==> src/rtl/ld2_write_seq.sv <==
// Write sequencer for a bank of level-sensitive latches: sets up the shared D bus,
// pulses one active-low gate, holds, then reads the word back and flags mismatches.
module ld2_write_seq #(
    parameter int WIDTH = 8,
    parameter int NLAT  = 4,
    parameter int TSU   = 1,
    parameter int TPW   = 2,
    parameter int THD   = 1
) (
    input  logic                      CP,
    input  logic                      CD,
    input  logic                      req_valid,
    output logic                      req_ready,
    input  logic [$clog2(NLAT)-1:0]   req_addr,
    input  logic [WIDTH-1:0]          req_data,
    output logic [WIDTH-1:0]          ld_d,
    output logic [NLAT-1:0]           ld_gn,
    input  logic [NLAT*WIDTH-1:0]     ld_q,
    output logic                      done,
    output logic                      err,
    output logic [7:0]                err_cnt,
    input  logic                      err_clr
);
    localparam int AW    = $clog2(NLAT);
    localparam int CW    = 16;
    localparam int TSU_E = (TSU < 1) ? 1 : TSU;
    localparam int TPW_E = (TPW < 1) ? 1 : TPW;
    localparam int THD_E = (THD < 1) ? 1 : THD;
    localparam logic [CW-1:0] SU_LAST = CW'(TSU_E - 1);
    localparam logic [CW-1:0] PW_LAST = CW'(TPW_E - 1);
    localparam logic [CW-1:0] HD_LAST = CW'(THD_E - 1);

    typedef enum logic [2:0] {
        IDLE  = 3'd0,
        SETUP = 3'd1,
        OPEN  = 3'd2,
        HOLD  = 3'd3,
        CHECK = 3'd4
    } state_t;

    // Handshake: a request transfers on a CP edge where req_valid and req_ready are both 1.
    state_t                       state, state_nxt;
    logic [CW-1:0]                cnt, cnt_nxt;
    logic [AW-1:0]                addr;
    logic                         accept;
    logic                         ready_nxt, done_nxt, err_nxt;
    logic [NLAT-1:0]              gn_nxt;
    logic [7:0]                   err_cnt_nxt;
    logic [NLAT-1:0][WIDTH-1:0]   q_words;

    assign accept  = req_valid & req_ready;
    assign q_words = ld_q;

    always_ff @(posedge CP or negedge CD) begin
        if (!CD) begin
            state     <= IDLE;
            cnt       <= '0;
            addr      <= '0;
            ld_d      <= '0;
            ld_gn     <= '1;
            req_ready <= 1'b0;
            done      <= 1'b0;
            err       <= 1'b0;
            err_cnt   <= '0;
        end else begin
            state     <= state_nxt;
            cnt       <= cnt_nxt;
            if (accept) begin
                addr <= req_addr;
                ld_d <= req_data;
            end
            ld_gn     <= gn_nxt;
            req_ready <= ready_nxt;
            done      <= done_nxt;
            err       <= err_nxt;
            err_cnt   <= err_cnt_nxt;
        end
    end

    always_comb begin
        state_nxt = state;
        cnt_nxt   = cnt;
        case (state)
            IDLE: begin
                if (accept) begin
                    state_nxt = SETUP;
                    cnt_nxt   = '0;
                end
            end
            SETUP: begin
                if (cnt == SU_LAST) begin
                    state_nxt = OPEN;
                    cnt_nxt   = '0;
                end else begin
                    cnt_nxt = cnt + CW'(1);
                end
            end
            OPEN: begin
                if (cnt == PW_LAST) begin
                    state_nxt = HOLD;
                    cnt_nxt   = '0;
                end else begin
                    cnt_nxt = cnt + CW'(1);
                end
            end
            HOLD: begin
                if (cnt == HD_LAST) begin
                    state_nxt = CHECK;
                    cnt_nxt   = '0;
                end else begin
                    cnt_nxt = cnt + CW'(1);
                end
            end
            CHECK:   state_nxt = IDLE;
            default: state_nxt = IDLE;
        endcase
    end

    // Outputs are decoded from the next state so every one of them comes straight off a flop.
    always_comb begin
        ready_nxt = (state_nxt == IDLE);
        gn_nxt    = '1;
        if (state_nxt == OPEN) begin
            gn_nxt[addr] = 1'b0;
        end
        done_nxt = (state_nxt == CHECK);
        err_nxt  = (state_nxt == CHECK) && (q_words[addr] != ld_d);
        if (err_clr) begin
            err_cnt_nxt = '0;
        end else if (done && err && (err_cnt != 8'hFF)) begin
            err_cnt_nxt = err_cnt + 8'd1;
        end else begin
            err_cnt_nxt = err_cnt;
        end
    end
endmodule
==> config.mk <==
export PLATFORM = ihp-sg13g2
export DESIGN_NAME = ld2_write_seq
export DESIGN_NICKNAME = d
export VERILOG_FILES = /design/src/rtl/ld2_write_seq.sv
export SDC_FILE = /design/constraint.sdc
export NUM_CORES = 1
export LEC_CHECK = 0
export BUFFER_PORTS_ARGS = -buffer_cell sg13g2_buf_4
export CAP_MARGIN = 20
export CORE_MARGIN = 25
export CORE_UTILIZATION = 57
export DETAILED_ROUTE_END_ITERATION = 6
export GPL_TIMING_DRIVEN = 0
export PLACE_DENSITY = 0.87
export SKIP_CTS_REPAIR_TIMING = 1
export SYNTH_ARGS = -nofsm -noshare
export SYNTH_HDL_FRONTEND = slang
export SYNTH_SLANG_ARGS = --single-unit
==> constraint.sdc <==
create_clock -name CP -period 1.7 [get_ports CP]
set_input_delay 0.255 -clock CP [delete_from_list [all_inputs] [get_ports CP]]
set_output_delay 0.255 -clock CP [all_outputs]
set_load 0.01 [all_outputs]
==> ihp-sg13g2_excerpts/config.mk <==
# Some lines of ihp-sg13g2/config.mk
# The design's config.mk overrides what is set with ?=.
export DONT_USE_CELLS += \
sg13g2_lgcp_1 \
sg13g2_sighold \
sg13g2_slgcp_1 \
sg13g2_dfrbp_2
export IO_PLACER_V ?= Metal2
export IO_PLACER_H ?= Metal3
export CORE_MARGIN ?= 17.5
export PLACE_DENSITY ?= 0.65
export MIN_ROUTING_LAYER    ?= Metal2
export MAX_ROUTING_LAYER    ?= Metal5
==> ihp-sg13g2_excerpts/tech.lef <==
# Some lines of ihp-sg13g2/lef/sg13g2_tech.lef
LAYER Metal2
  TYPE ROUTING ;
  DIRECTION VERTICAL ;
  PITCH 0.48 ;
  WIDTH 0.20 ;
END Metal2
LAYER Metal3
  TYPE ROUTING ;
  DIRECTION HORIZONTAL ;
  PITCH 0.42 ;
  WIDTH 0.20 ;
END Metal3
LAYER Metal4
  TYPE ROUTING ;
  DIRECTION VERTICAL ;
  PITCH 0.48 ;
  WIDTH 0.20 ;
END Metal4
LAYER Metal5
  TYPE ROUTING ;
  DIRECTION HORIZONTAL ;
  PITCH 0.42 ;
  WIDTH 0.20 ;
END Metal5
# Some lines of ihp-sg13g2/lef/sg13g2_stdcell.lef
SITE CoreSite
  CLASS CORE ;
  SIZE 0.48 BY 3.78 ;
END CoreSite
==> ihp-sg13g2_excerpts/setRC.tcl <==
# Some lines of ihp-sg13g2/setRC.tcl
# Resistance in kohm and capacitance in pF, per um of wire. Final timing uses extracted values instead.
set_layer_rc -layer Metal2 -resistance 2.53519E-03 -capacitance 1.69121E-04
set_layer_rc -layer Metal3 -resistance 1.54329E-03 -capacitance 1.82832E-04
set_layer_rc -layer Metal4 -resistance 6.31424E-04 -capacitance 1.66454E-04
set_layer_rc -layer Metal5 -resistance 6.84051E-04 -capacitance 8.57431E-05
set_wire_rc -signal -resistance 2.07259E-03 -capacitance 1.73072E-04
set_wire_rc -clock -resistance 2.48603E-03 -capacitance 1.44812E-04
==> ihp-sg13g2_excerpts/cells.lib <==
/* An excerpt, not the whole library; the values are those that the flow read. It holds, for a
   selection of cell families, the type with the most instances after synthesis (run 1). It also
   covers part of the worst setup path after layout (run 1). Delay tables are given for some arcs of
   that path, cut to the rows and columns near its slews and loads. Further tables are examples,
   with their first few index points only. Everything else is left out. */
/* ihp-sg13g2/lib/sg13g2_stdcell_typ_1p20V_25C.lib */
library (sg13g2_stdcell_typ_1p20V_25C) {
  delay_model : table_lookup;
  capacitive_load_unit (1,pf);
  leakage_power_unit : "1pW";
  time_unit : "1ns";
  voltage_unit : "1V";
  nom_temperature : 25;
  nom_voltage : 1.2;
  operating_conditions (sg13g2_stdcell_typ_1p20V_25C) {
    process : 1;
    temperature : 25;
    voltage : 1.2;
  }
  lu_table_template (TIMING_DELAY_7x7ds1) {
    variable_1 : input_net_transition;
    variable_2 : total_output_net_capacitance;
  }
  power_lut_template (passive_POWER_7x1ds1) {
    variable_1 : input_transition_time;
  }
  cell (sg13g2_a21oi_1) {
    area : 9.072;
    pin (Y) {
      direction : "output";
      function : "!((A1*A2)+B1)";
      timing () {
        related_pin : "A2";
        timing_sense : negative_unate;
        timing_type : combinational;
        cell_rise (TIMING_DELAY_7x7ds1) {
          index_1 ("0.0186, 0.0966, 0.174");
          index_2 ("0.001, 0.0234");
          values ( \
            "0.0549455, 0.186451", \
            "0.0831245, 0.219637", \
            "0.100136, 0.247476" \
          );
        }
      }
    }
    pin (A1) {
      direction : "input";
      capacitance : 0.00301392;
      rise_capacitance : 0.00298592;
      fall_capacitance : 0.00304192;
    }
    pin (A2) {
      direction : "input";
      capacitance : 0.00304949;
      rise_capacitance : 0.00309582;
      fall_capacitance : 0.00300316;
    }
    pin (B1) {
      direction : "input";
      capacitance : 0.00287829;
      rise_capacitance : 0.0029488;
      fall_capacitance : 0.00280779;
    }
  }
  cell (sg13g2_dfrbpq_1) {
    area : 48.9888;
    cell_leakage_power : 510.516;
    pin (Q) {
      direction : "output";
      function : "IQ";
    }
    pin (CLK) {
      direction : "input";
      capacitance : 0.00276968;
      rise_capacitance : 0.00296935;
      fall_capacitance : 0.00253673;
      internal_power () {
        rise_power (passive_POWER_7x1ds1) {
          index_1 ("0.0186, 0.0966, 0.174");
          values ( \
            "0.0110468, 0.0106605, 0.0106869" \
          );
        }
      }
    }
    pin (D) {
      direction : "input";
      capacitance : 0.00141962;
      rise_capacitance : 0.00140953;
      fall_capacitance : 0.00142972;
    }
    pin (RESET_B) {
      direction : "input";
      capacitance : 0.00508666;
      rise_capacitance : 0.00509659;
      fall_capacitance : 0.00507838;
    }
    ff (IQ,IQN) {
      clear : "RESET_B'";
      clocked_on : "CLK";
      next_state : "D";
    }
  }
  cell (sg13g2_inv_1) {
    area : 5.4432;
    cell_leakage_power : 63.0032;
    pin (Y) {
      direction : "output";
      function : "!(A)";
    }
    pin (A) {
      direction : "input";
      capacitance : 0.00286745;
      rise_capacitance : 0.0029192;
      fall_capacitance : 0.00281571;
    }
  }
  cell (sg13g2_inv_4) {
    area : 10.8864;
    pin (Y) {
      direction : "output";
      function : "!(A)";
      timing () {
        related_pin : "A";
        timing_sense : negative_unate;
        timing_type : combinational;
        cell_fall (TIMING_DELAY_7x7ds1) {
          index_1 ("0.0966, 0.174");
          index_2 ("0.001, 0.0936");
          values ( \
            "0.0319803, 0.117677", \
            "0.0399339, 0.151627" \
          );
        }
      }
    }
    pin (A) {
      direction : "input";
      capacitance : 0.0112211;
      rise_capacitance : 0.0114223;
      fall_capacitance : 0.0110198;
    }
  }
  cell (sg13g2_mux2_1) {
    area : 18.144;
    cell_leakage_power : 246.339;
    pin (X) {
      direction : "output";
      function : "(!S*A0)+(S*A1)";
    }
    pin (A0) {
      direction : "input";
      capacitance : 0.00278055;
      rise_capacitance : 0.00282301;
      fall_capacitance : 0.00273808;
    }
    pin (A1) {
      direction : "input";
      capacitance : 0.00288461;
      rise_capacitance : 0.0029269;
      fall_capacitance : 0.00284232;
    }
    pin (S) {
      direction : "input";
      capacitance : 0.00505031;
      rise_capacitance : 0.00509659;
      fall_capacitance : 0.00500403;
    }
  }
  cell (sg13g2_nor2_1) {
    area : 7.2576;
    cell_leakage_power : 82.9235;
    pin (Y) {
      direction : "output";
      function : "!(A+B)";
    }
    pin (A) {
      direction : "input";
      capacitance : 0.00304068;
      rise_capacitance : 0.00301218;
      fall_capacitance : 0.00306918;
    }
    pin (B) {
      direction : "input";
      capacitance : 0.00291906;
      rise_capacitance : 0.00299277;
      fall_capacitance : 0.00284534;
    }
  }
  cell (sg13g2_nor2_2) {
    area : 10.8864;
    pin (Y) {
      direction : "output";
      function : "!(A+B)";
      timing () {
        related_pin : "A";
        timing_sense : negative_unate;
        timing_type : combinational;
        cell_fall (TIMING_DELAY_7x7ds1) {
          index_1 ("0.0966, 0.174, 0.3294");
          index_2 ("0.001, 0.0234");
          values ( \
            "0.0488899, 0.091966", \
            "0.0630889, 0.119788", \
            "0.0821447, 0.160538" \
          );
        }
      }
    }
    pin (A) {
      direction : "input";
      capacitance : 0.00580332;
      rise_capacitance : 0.0057576;
      fall_capacitance : 0.00584904;
    }
    pin (B) {
      direction : "input";
      capacitance : 0.00560432;
      rise_capacitance : 0.00575112;
      fall_capacitance : 0.00545751;
    }
  }
  cell (sg13g2_or4_1) {
    area : 14.5152;
    pin (X) {
      direction : "output";
      function : "(A+B+C+D)";
      timing () {
        related_pin : "B";
        timing_sense : positive_unate;
        timing_type : combinational;
        cell_fall (TIMING_DELAY_7x7ds1) {
          index_1 ("0.0966, 0.174");
          index_2 ("0.001, 0.0234");
          values ( \
            "0.207851, 0.294941", \
            "0.227657, 0.315357" \
          );
        }
      }
    }
    pin (A) {
      direction : "input";
      capacitance : 0.00258785;
      rise_capacitance : 0.00260102;
      fall_capacitance : 0.00257468;
    }
    pin (B) {
      direction : "input";
      capacitance : 0.00249715;
      rise_capacitance : 0.00253225;
      fall_capacitance : 0.00246206;
    }
    pin (C) {
      direction : "input";
      capacitance : 0.00246439;
      rise_capacitance : 0.00251537;
      fall_capacitance : 0.00241342;
    }
    pin (D) {
      direction : "input";
      capacitance : 0.00238229;
      rise_capacitance : 0.00248657;
      fall_capacitance : 0.00227801;
    }
  }
}
Use of the excerpt's cells after synthesis (run 1)
{"lib_cell": "dfrbpq_1", "count": 43, "area_um2": 2106.5}
{"lib_cell": "nor2_1", "count": 21, "area_um2": 152.4}
{"lib_cell": "inv_1", "count": 13, "area_um2": 70.8}
{"lib_cell": "mux2_1", "count": 11, "area_um2": 199.6}
{"lib_cell": "a21oi_1", "count": 10, "area_um2": 90.7}
{"lib_cell": "or4_1", "count": 1, "area_um2": 14.5}
{"lib_cell": "inv_4", "count": 1, "area_um2": 10.9}
{"lib_cell": "nor2_2", "count": 1, "area_um2": 10.9}
{"lib_cell": "other types (19)", "count": 110, "area_um2": 1417.0}
{"lib_cell": "total", "count": 211, "area_um2": 4073.3}

Slew, load and delay along the final worst setup path (run 1)
Loads are pin plus wire capacitance. Wire resistance can move a delay away from a plain table lookup.
{"block": "layout_launch", "path_kind": "reg-to-reg", "launch_clock_arrival_ns": 0.2209}
{"lib_cell": "dfrbpq_1", "pins": "CLK to Q", "edge_in_out": "rise to rise", "input_wire_delay_ns": 0.0000, "in_slew_ns": 0.0416, "load_cap_pF": 0.0288, "arc_delay_ns": 0.2474, "t_out_ns": 0.4683}
{"lib_cell": "nor2_2", "pins": "A to Y", "edge_in_out": "rise to fall", "input_wire_delay_ns": 0.0005, "in_slew_ns": 0.1224, "load_cap_pF": 0.0192, "arc_delay_ns": 0.0921, "t_out_ns": 0.5609}
{"lib_cell": "a21oi_2", "pins": "A2 to Y", "edge_in_out": "fall to rise", "input_wire_delay_ns": 0.0002, "in_slew_ns": 0.0606, "load_cap_pF": 0.0221, "arc_delay_ns": 0.1292, "t_out_ns": 0.6903}
{"lib_cell": "inv_4", "pins": "A to Y", "edge_in_out": "rise to fall", "input_wire_delay_ns": 0.0002, "in_slew_ns": 0.1238, "load_cap_pF": 0.0092, "arc_delay_ns": 0.0431, "t_out_ns": 0.7336}
{"lib_cell": "buf_1", "pins": "A to X", "edge_in_out": "fall to fall", "input_wire_delay_ns": 0.0001, "in_slew_ns": 0.0294, "load_cap_pF": 0.0344, "arc_delay_ns": 0.1369, "t_out_ns": 0.8705}
{"lib_cell": "or4_1", "pins": "B to X", "edge_in_out": "fall to fall", "input_wire_delay_ns": 0.0001, "in_slew_ns": 0.1119, "load_cap_pF": 0.0114, "arc_delay_ns": 0.2523, "t_out_ns": 1.1230}
{"lib_cell": "buf_4", "pins": "A to X", "edge_in_out": "fall to fall", "input_wire_delay_ns": 0.0001, "in_slew_ns": 0.0696, "load_cap_pF": 0.0132, "arc_delay_ns": 0.0954, "t_out_ns": 1.2186}
{"lib_cell": "buf_1", "pins": "A to X", "edge_in_out": "fall to fall", "input_wire_delay_ns": 0.0002, "in_slew_ns": 0.0264, "load_cap_pF": 0.0354, "arc_delay_ns": 0.1378, "t_out_ns": 1.3566}
{"lib_cell": "or3_1", "pins": "B to X", "edge_in_out": "fall to fall", "input_wire_delay_ns": 0.0000, "in_slew_ns": 0.1147, "load_cap_pF": 0.0042, "arc_delay_ns": 0.1719, "t_out_ns": 1.5285}
{"lib_cell": "a21oi_1", "pins": "A2 to Y", "edge_in_out": "fall to rise", "input_wire_delay_ns": 0.0000, "in_slew_ns": 0.0377, "load_cap_pF": 0.0049, "arc_delay_ns": 0.0847, "t_out_ns": 1.6133}
{"block": "layout_capture", "t_arrival_ns": 1.6134, "required_ns": 1.8002, "path_slack_ns": 0.1868}

==> impl_results.md, run 1 <==
* Fmax at 661 MHz
* Synthesized instance count at 211
* Largest net degree at the start of global routing at 9
* Clock Skew at slightly above 0.006 ns
* Dominant cells by area after synthesis: dfrbpq_1, mux4_1, mux2_1
* Synth area leader: dfrbpq_1
* Crit end category: register
* Max-fanout violation count at 0
* Routed WL at 8.89 mm
* Top-area cell type share of the netlist area at 0.517
* Initial antenna violation count at 0
* Clk pin slew, worst setup/hold paths at 0.05 ns
* Fin. Hold Viols at 0
* # Taps at 0
* Clock sinks at 43
* Worst r2r path cells at 9
* VDD IR max at 0.00506 V
* Tightest Pin Transition at approximately 0.27 ns
* Hold Path End: err_cnt[2]$_DFFE_PN0P_
* Synthesized Nets at approximately 260
* Global route overflow at 0
* Starting density of the core at 0.611
* Post-layout nets at 350
* Worst slew margin at 0.893
* Pwr Density at 510 nW/um^2
* Vias at 1,814
* Status: finished, final reports clean
* DR WL Metal3 at 3.93 mm
* Clock Power Share at 0.159
* Sw Share at 0.215
* Psw at 583 uW
* Htree depth at 3
* RSZ-0062 raised after global routing: false
* Tmin final at between 1.5 and 2 ns
* HP Class: in -> reg
* CTS Buf Count at 9
* Hold Path Stages at 2
* Die area at 18,100 sq um
* Vias in the first global route at 1,947
* Clk root buf: buf_4
* Core Footprint at 6670 sq um
* WP data arrival at approximately 1.6 ns
* Row count at 21
* Reg2reg end: cnt[14]$_DFFE_PN0P_
* Crit Path Class: reg -> reg
* Sequential fraction of the synthesis area at 0.517
* WL Metal4 at 169 microns
* Fraction of layout cells with a size suffix above 1 at 0.277
* Chip Width at around 130 microns
* Synth Warn # at 1
* Most frequent cells in the layout: buf_4, dfrbpq_1, nor2_1
* Number of buffers added on ports at 68
* Leading cell type in the layout, fill and taps excluded: buf_4
* Final setup viols at 0
* Routability Congestion at about 0.58
* Power Internal at ~2100 uW
* Crit-path max FO at 8
* Hold WS at 0.188 ns
* Logic pwr share at 0.201
* Synthesis-to-finish area growth at 30.6%
* Leak pwr at around 0.12 uW
* Routed Antenna Nets at 0
* First-pass GRT wire length at 13.6 mm
* Metal2 WL at 4.78 mm
* HP Start: err_clr
* Clk buf depth at 2
* Reg-to-reg startpoint: state[0]$_DFF_PN0_
* Iter 0 DRT Violations at 100
* Clock insertion delay at the later pin of the skew report at ~0.23 ns
* Synth Cell Area at between 4000 and 5000 sq um
* WL per Instance at 28.9 microns
* Drt pass-1 iters at 4
* Overall routing resource usage at 0.0691
* Seq pwr share at 0.641
* Max_cap viols at 0
* Chip Height at between 100 and 150 microns
* Setup TNS at 0 ns
* DRC violations left at 0
* Post-DP HPWL at 7.25 mm
* Startpoint Class: register
* Final period util at 0.890
* Library cells used by synthesis at 27
* CTS tree: built
* Worst EP required at 1.80 ns
* Fillers at 280
* Drt via density at 5.91
* IO Pins at 69
* Flops & latches, synth at 43
* Flop2flop setup slack at 0.19 ns
* Ant. Diodes at 0
* Max-slew violations at 0
* Avg Cell Area, Syn at between 15 and 20 sq um
[power groups by stage]
stage          clock (uW)  sequential (uW)  combinational, uW
2_1_floorplan           0             1720                342
3_3_place_gp            0             1740                509
3_5_place_dp            0             1750                542
4_1_cts               438             1740                543
5_1_grt               481             1760                589
6_report              430             1740                545
[state kept, by name, indices dropped and copies added, names as in the netlist]
signal,cells
cnt,16
err_cnt,8
ld_d,8
ld_gn,4
addr,2
state,2
done,1
err,1
req_ready,1
[routing by layer]
metal   GRT usage  part of all wire  vias up
Metal5          0                 0        -
Metal4          0             0.019        0
Metal3      0.111              0.44       38
Metal2      0.172              0.54      790
Metal1          -                 -      986
[through the flow]
step | total power (uW) | setup slack [ns] | area (sq um) | util | std cells
global placement | 2250 | 0.442 | 5060 | 0.759 | 279
floorplan | 2070 | 0.570 | 4070 | - | 211
CTS | 2720 | 0.0948 | 5320 | 0.798 | 307
global route | 2830 | 0.0615 | 5320 | 0.798 | 307
finish | 2710 | 0.187 | 5320 | 0.798 | 307
detailed placement | 2290 | 0.115 | 5160 | 0.774 | 293
[worst max-delay path: stages (launching register included)]
cell      delay (ns)
dfrbpq_1        0.25
nor2_2          0.09
a21oi_2         0.13
inv_4           0.04
buf_1           0.14
or4_1           0.25
buf_4           0.10
buf_1           0.14
or3_1           0.17
a21oi_1         0.08
[how the worst max path moves through the flow]
stage | start | endpoint | slack (ns) | cells past startpoint
detailed placement | addr[1]$_DFFE_PN0P_ | err$_DFF_PN0_ | 0.12 | 7
global placement | addr[1]$_DFFE_PN0P_ | err$_DFF_PN0_ | 0.44 | 6
global route | state[0]$_DFF_PN0_ | cnt[14]$_DFFE_PN0P_ | 0.06 | 9
floorplan | addr[1]$_DFFE_PN0P_ | err$_DFF_PN0_ | 0.57 | 6
CTS | addr[1]$_DFFE_PN0P_ | err$_DFF_PN0_ | 0.09 | 7
finish | state[0]$_DFF_PN0_ | cnt[14]$_DFFE_PN0P_ | 0.19 | 9
[area by class of cell]
| cell class | count | area [sq um] | area share |
|---|---|---|---|
| timing repair buffer | 82 | 1090 | 0.205 |
| multi-input combinational | 147 | 1820 | 0.342 |
| clock buffer | 9 | 131 | 0.0245 |
| inverter | 14 | 81.6 | 0.0153 |
| clock inverter | 5 | 27.2 | 0.00511 |
| sequential | 43 | 2110 | 0.396 |
| buffer | 7 | 67.1 | 0.0126 |
[Yosys cell counts]
cell      count
nand4_1       6
xor2_1       11
or4_1         1
buf_4         2
dfrbpq_1     43
buf_2         1
inv_1        13
and2_1        5
nand3_1       5
mux2_1       11
nor3_1        9
a221oi_1      1
xnor2_1      10
or3_1         6
a21oi_2       1
nor4_1       14
nand2_1       7
and4_1        2
nor2b_1       8
mux4_1        8
inv_4         1
nand2_2       1
nor2_2        1
a21oi_1      10
buf_1         4
o21ai_1       9
nor2_1       21
[kinds of logic (layout without fill, tap and decap cells)]
| group | count (synthesis) | count (layout) | share of synthesized area |
|---|---|---|---|
| simple gates | 86 | 86 | 0.198 |
| xor+xnor | 21 | 21 | 0.0748 |
| flops | 43 | 43 | 0.517 |
| buf+inv | 21 | 117 | 0.0365 |
| mux | 19 | 19 | 0.124 |
| compound gates | 21 | 21 | 0.0494 |
Note: power is estimated with default switching activity, not from simulation.
==> inputs of run 2 (changes only) <==
--- a/config.mk
+++ b/config.mk
@@ -7,11 +7,13 @@
 export LEC_CHECK = 0
 export BUFFER_PORTS_ARGS = -buffer_cell sg13g2_buf_4
 export CAP_MARGIN = 20
+export CELL_PAD_IN_SITES_DETAIL_PLACEMENT = 1
+export CELL_PAD_IN_SITES_GLOBAL_PLACEMENT = 1
 export CORE_MARGIN = 25
-export CORE_UTILIZATION = 57
+export CORE_UTILIZATION = 45
 export DETAILED_ROUTE_END_ITERATION = 6
 export GPL_TIMING_DRIVEN = 0
-export PLACE_DENSITY = 0.87
+export PLACE_DENSITY_LB_ADDON = 0.1
 export SKIP_CTS_REPAIR_TIMING = 1
 export SYNTH_ARGS = -nofsm -noshare
 export SYNTH_HDL_FRONTEND = slang
==> constraint.sdc (replaced) <==
create_clock -name CP -period 1.7 [get_ports CP]
set_input_delay 0.255 -clock CP [delete_from_list [all_inputs] [get_ports CP]]
set_output_delay 0.255 -clock CP [all_outputs]
set_load 0.05 [all_outputs]
==> run 2 against run 1 <==
Clock-buffer cell count is the same. Wire length grew 5.6%. Sequential power is essentially flat. Critical path type unchanged. Largest power group unchanged.
==> impl_results.md, run 2 (synthesized netlist as in run 1, its figures left out) <==
* Clock insertion delay at the later pin of the skew report at 0.23 ns (about the same)
* Synthesis-to-finish area growth at 30.6% (unchanged)
* CP delay by family, top: simple AND/OR/NAND/NOR gates (unchanged)
* Utilization after layout at 0.620 (was 0.798)
* Power Internal at 2130 uW (about the same)
* Most frequent cells in the layout: buf_4, dfrbpq_1, nor2_1 (unchanged)
* WP data arrival at 1.63 ns (was 1.61 ns)
* Global route overflow at 0 (unchanged)
* Die area at 21,100 sq um (was 18,100 sq um)
* WL per Instance at 30.6 microns (was 28.9 microns)
* Number of buffers added on ports at 68 (unchanged)
* Clk root buf: buf_4 (unchanged)
* Crit-path cells: nor2_2 -> a21oi_2 -> inv_4 -> buf_1 -> or4_1 -> buf_4 -> buf_1 -> or3_1 -> a21oi_1 (unchanged)
* Clock Power Share at 0.158 (was 0.159)
* Initial antenna violation count at 0 (unchanged)
* Psw at 652 uW (was 583 uW)
* VDD IR max at 0.00583 V (was 0.00506 V)
* Ant. Diodes at 0 (unchanged)
* Flop2flop setup slack at 0.18 ns (was 0.19 ns)
* Setup TNS at 0 ns (unchanged)
* Core Footprint at 8580 sq um (was 6670 sq um)
* Clk pin slew, worst setup/hold paths at 0.04 ns (was 0.05 ns)
* Clock sinks at 43 (unchanged)
* Tmin final at 1.52 ns (was 1.51 ns)
* CTS tree: built (unchanged)
* Crit-path max FO at 8 (unchanged)
* Max-slew violations at 0 (unchanged)
* Post-layout nets at 350 (unchanged)
* Leading cell type in the layout, fill and taps excluded: buf_4 (unchanged)
* Leak pwr at 0.207 uW (was 0.123 uW)
* Vias in the first global route at 2,058 (was 1,947)
* Fin. Hold Viols at 0 (unchanged)
* Crit end category: register (unchanged)
* # Taps at 0 (unchanged)
* IO Pins at 69 (unchanged)
* Area after DPL at 5160 sq um (unchanged)
* Largest registers: cnt: 16 flops, err_cnt: 8 flops, ld_d: 8 flops (unchanged)
* Logic pwr share at 0.216 (was 0.201)
* CTS Buf Count at 9 (unchanged)
* Sw Share at 0.235 (was 0.215)
* Status: finished, final reports clean (unchanged)
* Vias at 1,825 (was 1,814)
* Htree depth at 3 (unchanged)
* Seq pwr share at 0.626 (was 0.641)
* Most common cell on crit path: buf_1 (unchanged)
* Final setup viols at 0 (unchanged)
* Worst slew margin at 0.898 (was 0.893)
* DRC violations left at 0 (unchanged)
* Post-DP HPWL at 7.75 mm (was 7.25 mm)
* Final instance area at 5320 sq um (unchanged)
* Largest net degree at the start of global routing at 9 (unchanged)
* Top reg by flops: cnt (unchanged)
* Iter 0 DRT Violations at 130 (was 100)
* Pwr Density at 523 nW/um^2 (was 510 nW/um^2)
* Clk buf depth at 2 (unchanged)
* Clock Skew at 0.00843 ns (was 0.00617 ns)
* Startpoint Class: register (unchanged)
* Max reg flops at 16 (unchanged)
* Drt via density at 5.94 (was 5.91)
* Final period util at 0.897 (was 0.890)
* Routed WL at 9.38 mm (was 8.89 mm)
* Max_cap viols at 0 (unchanged)
* Tightest Pin Transition at 0.255 ns (was 0.268 ns)
* Worst EP required at 1.81 ns (was 1.80 ns)
* First-pass GRT wire length at 14.7 mm (was 13.6 mm)
* Slowest Stage Delay on Critical Path at 0.25 ns (about the same)
* Drt pass-1 iters at 4 (unchanged)
* Overall routing resource usage at 0.0634 (was 0.0691)
* Routed Antenna Nets at 0 (unchanged)
* RSZ-0062 raised after global routing: false (unchanged)
* Slowest cell on the critical path: dfrbpq_1 (unchanged)
* Fmax at 656 MHz (was 661 MHz)
* Routability Congestion at 0.581 (about the same)
* Fraction of layout cells with a size suffix above 1 at 0.277 (unchanged)
* Max-fanout violation count at 0 (unchanged)
* Row count at 24 (was 21)
* Chip Height at 145 microns (was 135 microns)
* Crit Path Class: reg -> reg (unchanged)
* Chip Width at 145 microns (was 135 microns)
* Starting density of the core at 0.475 (was 0.611)
* HP Class: in -> reg (unchanged)
* CP bufs+invs at 4 (unchanged)
[run 2: worst register-to-register path: stages, from the launching register on]
cell and delay [ns]:
dfrbpq_1 0.25, nor2_2 0.09, a21oi_2 0.13, inv_4 0.04
buf_1 0.15, or4_1 0.25, buf_4 0.09, buf_1 0.14
or3_1 0.18, a21oi_1 0.08
[run 2: layout make-up]
| cell class | instances | area (sq um) |
|---|---|---|
| Timing Repair Buffer | 82 | 1090 |
| Fill cell | 551 | 3260 |
| Sequential cell | 43 | 2110 |
| Multi-Input combinational cell | 147 | 1820 |
| Clock buffer | 9 | 131 |
| Inverter | 14 | 81.6 |
| Clock inverter | 5 | 27.2 |
| Buffer | 7 | 67.1 |
[run 2: through the flow]
stage	instances	worst slack, ns	hold WS [ns]	power (uW)
after global placement	279	0.367	0.302	2330
after detailed placement	293	0.0822	0.311	2360
after global routing	307	0.0358	0.171	2920
after floorplan	211	0.475	0.290	2130
final	307	0.176	0.186	2780
after CTS	307	0.0613	0.178	2800
[run 2: per-layer routing]
| layer | wire length (microns) | vias to the layer above | part of all wire | track usage |
|---|---|---|---|---|
| Metal1 | - | 991 | - | - |
| Metal2 | 4840 | 816 | 0.52 | 0.152 |
| Metal3 | 4480 | 18 | 0.48 | 0.106 |
| Metal4 | 58 | 0 | 0.0062 | 0.000639 |
| Metal5 | 0 | - | 0 | 0 |
[run 2: power groups by stage]
stage               Clock [uW]  Combinational, uW  Sequential [uW]
finish                     441                600             1740
global route               495                660             1760
CTS                        453                606             1740
detailed placement           0                604             1760
global placement             0                578             1750
floorplan                    0                342             1780
[run 2: final timing paths]
| path | endpoint | startpoint | depth (start not counted) |
|---|---|---|---|
| max in group asynchronous | ld_gn[0]$_DFF_PN1_ | CD | 4 |
| hold / removal | err_cnt[7]$_DFFE_PN0P_ | err_clr | 2 |
| min in group asynchronous | cnt[1]$_DFFE_PN0P_ | CD | 2 |
| hold reg to reg | err_cnt[7]$_DFFE_PN0P_ | err_cnt[7]$_DFFE_PN0P_ | 2 |
| setup reg to reg | cnt[15]$_DFFE_PN0P_ | state[0]$_DFF_PN0_ | 9 |
| setup / recovery | cnt[15]$_DFFE_PN0P_ | state[0]$_DFF_PN0_ | 9 |
==> inputs of run 3 (changes only) <==
--- a/config.mk
+++ b/config.mk
@@ -11,6 +11,7 @@
 export CELL_PAD_IN_SITES_GLOBAL_PLACEMENT = 1
 export CORE_MARGIN = 25
 export CORE_UTILIZATION = 45
+export CTS_BUF_LIST = sg13g2_buf_8 sg13g2_buf_16
 export DETAILED_ROUTE_END_ITERATION = 6
 export GPL_TIMING_DRIVEN = 0
 export PLACE_DENSITY_LB_ADDON = 0.1
==> run 3 against run 2 <==
Combinational power barely moved. Power rose by 8.3%. Non-clock buffer count did not move. Maximum frequency rose by 0.24%. Sequential power barely moved. Highest routed layer unchanged. Clock skew fell by 0.0053 ns.
==> impl_results.md, run 3 (synthesized netlist as in run 1, its figures left out) <==
* Clk root buf: buf_8 (was buf_4)
* RSZ-0062 raised after global routing: false (unchanged)
* Drt via density at 5.95 (was 5.94)
* Max reg flops at 16 (unchanged)
* Status: finished, final reports clean (unchanged)
* WL per Instance at 30.7 microns (was 30.6 microns)
* Startpoint Class: register (unchanged)
* Global route overflow at 0 (unchanged)
* Max-slew violations at 0 (unchanged)
* CTS Buf Count at 9 (unchanged)
* Number of buffers added on ports at 68 (unchanged)
* Hold Path Stages at 2 (unchanged)
* Worst EP required at 1.75 ns (was 1.81 ns)
* Reg2reg end: cnt[15]$_DFFE_PN0P_ (unchanged)
* Worst slew margin at 0.899 (was 0.898)
* Die area at 21,100 sq um (unchanged)
* WP data arrival at 1.57 ns (was 1.63 ns)
* Initial antenna violation count at 0 (unchanged)
* Most frequent cells in the layout: buf_4, dfrbpq_1, nor2_1 (unchanged)
* Routability Congestion at 0.581 (unchanged)
* Leak pwr at 0.205 uW (was 0.207 uW)
* Clk buf depth at 2 (unchanged)
* Tightest Pin Transition at 0.252 ns (was 0.255 ns)
* Top reg by flops: cnt (unchanged)
* CTS tree: built (unchanged)
* Crit-path max FO at 8 (unchanged)
* Fraction of layout cells with a size suffix above 1 at 0.277 (unchanged)
* Overall routing resource usage at 0.0634 (unchanged)
* Vias at 1,828 (was 1,825)
* Core Footprint at 8580 sq um (unchanged)
* Routed WL at 9.43 mm (was 9.38 mm)
* Reg-to-reg startpoint: state[0]$_DFF_PN0_ (unchanged)
* Drt pass-1 iters at 4 (unchanged)
* Crit Path Class: reg -> reg (unchanged)
* Htree depth at 3 (unchanged)
* Hold Path End: err_cnt[7]$_DFFE_PN0P_ (unchanged)
* Chip Height at 145 microns (unchanged)
* Routed Antenna Nets at 0 (unchanged)
* VDD IR max at 0.00586 V (was 0.00583 V)
* Max_cap viols at 0 (unchanged)
* Power Total at 3010 uW (was 2780 uW)
* Max-fanout violation count at 0 (unchanged)
* Starting density of the core at 0.475 (unchanged)
* Row count at 24 (unchanged)
* Ant. Diodes at 0 (unchanged)
* Vias in the first global route at 2,070 (was 2,058)
* Fmax at 658 MHz (was 656 MHz)
* Largest registers: cnt: 16 flops, err_cnt: 8 flops, ld_d: 8 flops (unchanged)
* Synthesis-to-finish area growth at 32.7% (was 30.6%)
* Fin. Hold Viols at 0 (unchanged)
* HP Class: in -> reg (unchanged)
* Fillers at 545 (was 551)
* Clock sinks at 43 (unchanged)
* Clk pin slew, worst setup/hold paths at 0.03 ns (was 0.04 ns)
* Largest net degree at the start of global routing at 9 (unchanged)
* Chip Width at 145 microns (unchanged)
* Final period util at 0.894 (was 0.897)
* Clock Skew at 0.00311 ns (was 0.00843 ns)
* Post-DP HPWL at 7.75 mm (unchanged)
* Iter 0 DRT Violations at 101 (was 130)
* Tmin final at 1.52 ns (about the same)
* Leading cell type in the layout, fill and taps excluded: buf_4 (unchanged)
* Crit end category: register (unchanged)
* First-pass GRT wire length at 14.8 mm (was 14.7 mm)
* # Taps at 0 (unchanged)
* Setup TNS at 0 ns (unchanged)
* Post-layout nets at 350 (unchanged)
* Clock insertion delay at the later pin of the skew report at 0.17 ns (was 0.23 ns)
* IO Pins at 69 (unchanged)
* Pwr Density at 558 nW/um^2 (was 523 nW/um^2)
* HP Start: err_clr (unchanged)
* Hold WS at 0.246 ns (was 0.186 ns)
* Worst r2r path cells at 9 (unchanged)
* Final setup viols at 0 (unchanged)
* Flop2flop setup slack at 0.18 ns (about the same)
* DRC violations left at 0 (unchanged)
==> run 3: cell types whose count changed in the layout (fill, tap and decap cells not counted) <==
cell / delta
buf_4: -9
buf_8: +9
==> run 3: power by group <==
group	total (uW)	switching [uW]	internal, uW
Combinational	602	276	326
Sequential	1750	142	1610
Clock	664	267	398
Total	3010	684	2330
==> run 3: stage by stage <==
step | instances | area [sq um] | util | setup WS (ns)
floorplan | 211 | 4070 | - | 0.475
global placement | 279 | 5060 | 0.590 | 0.367
detailed placement | 293 | 5160 | 0.602 | 0.0822
CTS | 307 | 5400 | 0.630 | 0.0764
global route | 307 | 5400 | 0.630 | 0.0401
finish | 307 | 5400 | 0.630 | 0.180
==> run 3: final cells by class <==
type                    instances  area (sq um)  area share
repair buffers                 82          1090       0.202
multi-input cells             147          1820       0.336
inverters                      14          81.6      0.0151
clock inverters                 5          27.2     0.00504
clock buffers                   9           212      0.0393
flip-flops and latches         43          2110       0.390
plain buffers                   7          67.1      0.0124
==> run 3: worst max path at each step <==
stage | start | depth (start not counted) | slack, ns | to
after floorplan | req_ready$_DFF_PN0_ | 7 | 0.47 | cnt[13]$_DFFE_PN0P_
after global placement | addr[1]$_DFFE_PN0P_ | 6 | 0.37 | err$_DFF_PN0_
after detailed placement | addr[1]$_DFFE_PN0P_ | 7 | 0.08 | err$_DFF_PN0_
after CTS | addr[1]$_DFFE_PN0P_ | 7 | 0.08 | err$_DFF_PN0_
after global routing | state[0]$_DFF_PN0_ | 9 | 0.04 | cnt[14]$_DFFE_PN0P_
final | state[0]$_DFF_PN0_ | 9 | 0.18 | cnt[15]$_DFFE_PN0P_
==> run 3: metal layers <==
layer	wire length, microns	track usage	up-vias	share of wire
Metal5	0	0	-	0
Metal4	76	0.000213	0	0.0081
Metal3	4480	0.107	16	0.47
Metal2	4880	0.151	824	0.52
Metal1	-	-	988	-
==> run 3: critical path: stages (launching register included) <==
cell      delay, ns
dfrbpq_1       0.24
nor2_2         0.09
a21oi_2        0.13
inv_4          0.04
buf_1          0.14
or4_1          0.25
buf_4          0.10
buf_1          0.14
or3_1          0.18
a21oi_1        0.08
